==> src/rtl/cook_timer_ctrl_if.sv <==
// Control/status bundle for the microwave cook-time sequencer.
// The master side drives keypad/door inputs; the slave side is the controller.
interface cook_timer_ctrl_if;
  logic       load;
  logic [7:0] load_mm;
  logic [7:0] load_ss;
  logic       start;
  logic       stop;
  logic       door_closed;
  logic [7:0] mm;
  logic [7:0] ss;
  logic       mag_on;
  logic       done_beep;
  logic       load_err;
  logic [1:0] state;

  modport master (
    output load, load_mm, load_ss, start, stop, door_closed,
    input  mm, ss, mag_on, done_beep, load_err, state
  );

  modport slave (
    input  load, load_mm, load_ss, start, stop, door_closed,
    output mm, ss, mag_on, done_beep, load_err, state
  );
endinterface

==> src/rtl/cook_timer_ctrl.sv <==
// Microwave cook-time sequencer: BCD mm:ss countdown on an internal 1 s tick,
// door/start/stop interlocks, magnetron enable and timed end-of-cook beep.
module cook_timer_ctrl #(
  parameter int DIV    = 100,
  parameter int BEEP_S = 3
) (
  input  logic                clk_in,
  input  logic                rst_n,
  cook_timer_ctrl_if.slave    bus_if
);

  typedef enum logic [1:0] {
    IDLE  = 2'b00,
    COOK  = 2'b01,
    PAUSE = 2'b10,
    DONE  = 2'b11
  } state_e;

  localparam int PW = (DIV > 1) ? $clog2(DIV) : 1;
  localparam int BW = (BEEP_S > 1) ? $clog2(BEEP_S) : 1;
  localparam logic [PW-1:0] PRE_TC  = PW'(DIV - 1);
  localparam logic [BW-1:0] BEEP_TC = BW'(BEEP_S - 1);

  state_e        state_q, state_d;
  logic [7:0]    mm_q, mm_d;
  logic [7:0]    ss_q, ss_d;
  logic [PW-1:0] presc_q, presc_d;
  logic [BW-1:0] beep_q, beep_d;
  logic          mag_on_q, done_beep_q, load_err_q, load_err_d;

  logic          tick, load_ok, time_nz;
  logic [7:0]    mm_dec, ss_dec;

  function automatic logic [7:0] bcd_dec(input logic [7:0] v);
    if (v[3:0] == 4'd0) bcd_dec = {v[7:4] - 4'd1, 4'd9};
    else                bcd_dec = {v[7:4], v[3:0] - 4'd1};
  endfunction

  assign tick    = (presc_q == PRE_TC);
  assign time_nz = (mm_q != 8'h00) || (ss_q != 8'h00);
  assign load_ok = (bus_if.load_mm[7:4] <= 4'd9) && (bus_if.load_mm[3:0] <= 4'd9) &&
                   (bus_if.load_ss[7:4] <= 4'd5) && (bus_if.load_ss[3:0] <= 4'd9);

  // One-second countdown step: borrow from minutes when seconds hit 00.
  always_comb begin
    mm_dec = mm_q;
    ss_dec = ss_q;
    if (ss_q != 8'h00) begin
      ss_dec = bcd_dec(ss_q);
    end else if (mm_q != 8'h00) begin
      mm_dec = bcd_dec(mm_q);
      ss_dec = 8'h59;
    end
  end

  always_comb begin
    state_d    = state_q;
    mm_d       = mm_q;
    ss_d       = ss_q;
    presc_d    = presc_q;
    beep_d     = beep_q;
    load_err_d = bus_if.load && !load_ok;

    unique case (state_q)
      IDLE: begin
        // A load in the same cycle as start wins; start is dropped.
        if (bus_if.load) begin
          if (load_ok) begin
            mm_d = bus_if.load_mm;
            ss_d = bus_if.load_ss;
          end
        end else if (bus_if.start && !bus_if.stop && bus_if.door_closed && time_nz) begin
          state_d = COOK;
          presc_d = '0;
          beep_d  = '0;
        end
      end

      COOK: begin
        // Leaving for PAUSE freezes the prescaler so resume keeps the phase.
        if (!bus_if.door_closed || bus_if.stop) begin
          state_d = PAUSE;
        end else begin
          presc_d = tick ? '0 : presc_q + PW'(1);
          if (tick) begin
            mm_d = mm_dec;
            ss_d = ss_dec;
            if ((mm_dec == 8'h00) && (ss_dec == 8'h00)) begin
              state_d = DONE;
              presc_d = '0;
              beep_d  = '0;
            end
          end
        end
      end

      PAUSE: begin
        if (bus_if.stop) begin
          state_d = IDLE;
          mm_d    = 8'h00;
          ss_d    = 8'h00;
        end else if (bus_if.start && bus_if.door_closed) begin
          state_d = COOK;
        end
      end

      DONE: begin
        if (bus_if.start || bus_if.stop) begin
          state_d = IDLE;
          presc_d = '0;
          beep_d  = '0;
        end else begin
          presc_d = tick ? '0 : presc_q + PW'(1);
          if (tick) begin
            if (beep_q == BEEP_TC) begin
              state_d = IDLE;
              beep_d  = '0;
            end else begin
              beep_d = beep_q + BW'(1);
            end
          end
        end
      end

      default: state_d = IDLE;
    endcase
  end

  always_ff @(posedge clk_in or negedge rst_n) begin
    if (!rst_n) begin
      state_q     <= IDLE;
      mm_q        <= 8'h00;
      ss_q        <= 8'h00;
      presc_q     <= '0;
      beep_q      <= '0;
      mag_on_q    <= 1'b0;
      done_beep_q <= 1'b0;
      load_err_q  <= 1'b0;
    end else begin
      state_q     <= state_d;
      mm_q        <= mm_d;
      ss_q        <= ss_d;
      presc_q     <= presc_d;
      beep_q      <= beep_d;
      mag_on_q    <= (state_d == COOK);
      done_beep_q <= (state_d == DONE);
      load_err_q  <= load_err_d;
    end
  end

  assign bus_if.mm        = mm_q;
  assign bus_if.ss        = ss_q;
  assign bus_if.mag_on    = mag_on_q;
  assign bus_if.done_beep = done_beep_q;
  assign bus_if.load_err  = load_err_q;
  assign bus_if.state     = state_q;

endmodule

==> src/flat_wrapper.sv <==
// flat-port wrapper written by rule: the top's interface ports become plain ports
module cook_timer_ctrl_flat 
#(
  parameter int DIV    = 100,
  parameter int BEEP_S = 3
)
  (clk_in, rst_n, bus_if_load, bus_if_load_mm, bus_if_load_ss, bus_if_start, bus_if_stop, bus_if_door_closed, bus_if_mm, bus_if_ss, bus_if_mag_on, bus_if_done_beep, bus_if_load_err, bus_if_state);
  cook_timer_ctrl_if bus_if_i ();
  input  logic clk_in;
  input  logic rst_n;
  input wire logic [$bits(bus_if_i.load)-1:0] bus_if_load;
  input wire logic [$bits(bus_if_i.load_mm)-1:0] bus_if_load_mm;
  input wire logic [$bits(bus_if_i.load_ss)-1:0] bus_if_load_ss;
  input wire logic [$bits(bus_if_i.start)-1:0] bus_if_start;
  input wire logic [$bits(bus_if_i.stop)-1:0] bus_if_stop;
  input wire logic [$bits(bus_if_i.door_closed)-1:0] bus_if_door_closed;
  output wire logic [$bits(bus_if_i.mm)-1:0] bus_if_mm;
  output wire logic [$bits(bus_if_i.ss)-1:0] bus_if_ss;
  output wire logic [$bits(bus_if_i.mag_on)-1:0] bus_if_mag_on;
  output wire logic [$bits(bus_if_i.done_beep)-1:0] bus_if_done_beep;
  output wire logic [$bits(bus_if_i.load_err)-1:0] bus_if_load_err;
  output wire logic [$bits(bus_if_i.state)-1:0] bus_if_state;
  assign bus_if_i.load = bus_if_load;
  assign bus_if_i.load_mm = bus_if_load_mm;
  assign bus_if_i.load_ss = bus_if_load_ss;
  assign bus_if_i.start = bus_if_start;
  assign bus_if_i.stop = bus_if_stop;
  assign bus_if_i.door_closed = bus_if_door_closed;
  assign bus_if_mm = bus_if_i.mm;
  assign bus_if_ss = bus_if_i.ss;
  assign bus_if_mag_on = bus_if_i.mag_on;
  assign bus_if_done_beep = bus_if_i.done_beep;
  assign bus_if_load_err = bus_if_i.load_err;
  assign bus_if_state = bus_if_i.state;
  cook_timer_ctrl #(.DIV(DIV), .BEEP_S(BEEP_S)) u_core (.clk_in(clk_in), .rst_n(rst_n), .bus_if(bus_if_i));
endmodule
==> config.mk <==
export PLATFORM = asap7
export DESIGN_NAME = cook_timer_ctrl_flat
export DESIGN_NICKNAME = d
export VERILOG_FILES = /design/src/rtl/cook_timer_ctrl_if.sv /design/src/rtl/cook_timer_ctrl.sv /design/src/flat_wrapper.sv
export SDC_FILE = /design/constraint.sdc
export NUM_CORES = 1
export LEC_CHECK = 0
export BUFFER_PORTS_ARGS = -buffer_cell BUFx2_ASAP7_75t_R
export CORE_MARGIN = 1
export CORE_UTILIZATION = 55
export CORNER = BC
export DETAILED_ROUTE_END_ITERATION = 16
export GPL_ROUTABILITY_DRIVEN = 1
export PLACE_DENSITY = 0.79
export SLEW_MARGIN = 20
export SYNTH_ARGS = -nofsm -noshare
export SYNTH_HDL_FRONTEND = slang
export SYNTH_SLANG_ARGS = --single-unit
==> constraint.sdc <==
# times in ps, capacitances in fF
create_clock -name clk_in -period 350 [get_ports clk_in]
set_input_delay 87.5 -clock clk_in [delete_from_list [all_inputs] [get_ports clk_in]]
set_output_delay 87.5 -clock clk_in [all_outputs]
set_load 5 [all_outputs]
==> results.sh <==
export IMPL_core_area_um2=58.38
export IMPL_vias_per_cell=7.040
export IMPL_setup_viol=0
export IMPL_maxCapViolCount=0
export IMPL_r2r_slack_ps=62
export IMPL_dieWidth_um=9.784
export IMPL_path_max_fanout=11
export IMPL_clock_sinks=30
export IMPL_synth_distinct_cells=36
export IMPL_die_h_um=9.784
export IMPL_syn_inst=260
export IMPL_syn_area_um2=33.33
export IMPL_synth_xor_area_share_pct=1.925
export IMPL_worst_pin_slew_ps=105.2
export IMPL_wl_per_cell_um=1.736
export IMPL_num_vias=2668
export IMPL_routed_wl_um=658
export IMPL_grt_max_degree=32
export IMPL_postSynthAreaPerCell_um2=0.1282
export IMPL_design_die_area_um2=95.73
export IMPL_clk_pin_slew_ps=21
export IMPL_synthAdderAreaFrac_pct=0
export IMPL_rsz0062_at_grt="no"
export IMPL_fillCellCount=360
export IMPL_cts_buffer_depth=2
export IMPL_power_leakage_nw=18.33
export IMPL_drc=0
export IMPL_fp_row_count=28
export IMPL_place_congestion=0.5695
export IMPL_yosys_area_share_simple_pct=25.85
export IMPL_first_iter_violations=63
export IMPL_numPortBuffers=42
export IMPL_grt_ovfl_total=0
export IMPL_hold_buffers=0
export IMPL_antennaDiodeCount=0
export IMPL_fin_skew_ps=2.936
export IMPL_cts_resized=0
export IMPL_initial_core_util_pct=57.09
export IMPL_num_io_pins=43
export IMPL_fin_hold_ws_ps=47.31
export IMPL_cp_arrival_ps=312
export IMPL_ys_async_sr_fraction_pct=100.0
export IMPL_cp_start_kind="flip-flop"
export IMPL_grt_pass1_wl_um=1091
export IMPL_pwr_density_cell_nw_per_um2=20780
export IMPL_synth_warnings=1
export IMPL_layout_area_overhead_vs_synth_pct=15.88
export IMPL_fin_crit_sh_pct=82.21
export IMPL_dp_hpwl_um=513.6
export IMPL_final_antenna_net_count=0
export IMPL_ir_drop_v=0.003897
export IMPL_cp_required_ps=374
export IMPL_finalSetupTns_ps=0
export IMPL_cts_buffers=5
export IMPL_max_freq_ghz=3.476
export IMPL_synth_comb_area_leader="compound AO/OA/AOI/OAI gates"
export IMPL_cts_tree="built"
export IMPL_synth_seq_cells=30
export IMPL_hold_viol_final=0
export IMPL_yosys_most_used_dff="DFFASRHQNx1"
export IMPL_p_total_mw=0.8025
export IMPL_track_usage_pct=8.639
export IMPL_drive_above_1_share_pct=29.10
export IMPL_postCtsSetupRepairBufs=0
export IMPL_clock_root_buffer="BUFx2"
export IMPL_whs_path_depth=1
export IMPL_firstDrtPassIters=3
export IMPL_clk_latency_ps=37
export IMPL_slew_viol_final=0
export IMPL_status="finished, final reports clean"
export IMPL_hp_class="reg2reg"
export IMPL_ctsHtreeMaxLevel=2
export IMPL_synth_compound_area_share_pct=28.43
export IMPL_fin_crit_ps=287.7
export IMPL_reg2regPathDepth=6
export IMPL_timing_slew_headroom_pct=67.12
export IMPL_crit_type="reg2reg"
export IMPL_yosysSeqAreaShare_pct=34.12
export IMPL_grt_pass1_vias=2365
export IMPL_seqCellArea_um2=11.37
export IMPL_worstSetupEndpointType="flip-flop"
export IMPL_final_nets=344
export IMPL_multiInputGateArea_um2=18.74
[critical path: stages (launching register included)]
cell and delay, ps:
DFFASRHQNx1 56, AND4x1 55, AND4x1 57, OA22x2 38, OR4x1 24, XOR2x2 27, AND2x2 14
[sequential cells by signal (all words and copies together) (netlist names)]
register                 flops
u_core.bus_if.state          2
u_core.bus_if.done_beep      1
u_core.bus_if.load_err       1
u_core.beep_q                2
u_core.bus_if.ss             8
u_core.bus_if.mag_on         1
u_core.bus_if.mm             8
u_core.presc_q               7
[area by class of cell]
cell class,count,share of cell area (%)
timing repair buffer,45,8.607
tap,56,4.228
multi-input combinational,178,48.51
tie,30,3.398
sequential,30,29.45
clock buffer,8,2.190
inverter,32,3.624
[final timing paths]
kind,from,end
setup reg to reg,u_core.bus_if.ss[7],u_core.presc_q[3]
hold reg to reg,u_core.bus_if.ss[7],u_core.bus_if.ss[7]
setup / recovery,u_core.bus_if.ss[7],u_core.presc_q[3]
hold / removal,u_core.bus_if.ss[7],u_core.bus_if.ss[7]
max in group asynchronous,rst_n,u_core.bus_if.mm[1]
min in group asynchronous,rst_n,u_core.bus_if.mm[4]
[cells by family (layout without fill, tap and decap cells)]
group                  Yosys count  after routing
AO/OA/AOI/OAI                   83             83
other                            1             30
XOR/XNOR                         4              4
flip-flops                      30             30
AND/OR/NAND/NOR                 91             91
buffers and inverters           51             85
[cell usage after synthesis, drive strengths merged, types with 8 or more instances]
cell type	number	area share, %
AND2	11	2.9
AND3	11	2.9
AND4	8	2.5
AO21	23	6.0
AOI21	12	4.2
BUF	19	5.3
DFFASRHQN	30	34
INV	32	4.2
NAND2	13	3.4
NOR2	14	3.7
OA21	10	3.1
OAI21	11	3.8
OR3	13	3.5
[metrics by stage]
step / std cells / utilization (%) / instance area, µm² / setup slack (ps)
after global placement: 371 / 64.71 / 37.78 / 73.42
after floorplan: 289 / - / 34.60 / 89.63
after CTS: 379 / 66.16 / 38.62 / 65.54
after global routing: 379 / 66.16 / 38.62 / 59.29
final: 379 / 66.16 / 38.62 / 62.27
after detailed placement: 371 / 64.71 / 37.78 / 69.87
[layer usage]
layer | vias up | global-route usage, % | part of all wire (%) | routed length [µm]
M2 | 1427 | 21.08 | 36 | 239
M3 | 196 | 15.36 | 45 | 298
M6 | 0 | 0 | 0 | 0
M4 | 31 | 2.639 | 14 | 90
M1 | 1014 | - | - | -
M5 | 0 | 3.537 | 4.7 | 31
M7 | - | 0 | 0 | 0
[layout by cell type (no fill, tap or decap), drive strengths merged]
cell and n:
OR4 5, DFFASRHQN 30, OR2 6, AO21 23, AOI21 12, NOR2 14, AO221 2, INV 32
BUF 53, AND5 1, AND4 8, OAI21 11, AO22 6, OAI22 2, OA211 4, AOI211 2
TIEHI 30, AO31 2, AND2 11, NAND3 3, OA21 10, OR3 13, AOI22 1, OA22 1
XOR2 2, NAND2 13, XNOR2 2, AND3 11, OR5 6, AO32 7
[where the power goes]
part | switching [mW] | internal, mW
clock network | 0.0443 | 0.0547
registers | 0.0846 | 0.173
logic | 0.249 | 0.197
Note: power is estimated with default switching activity, not from simulation.
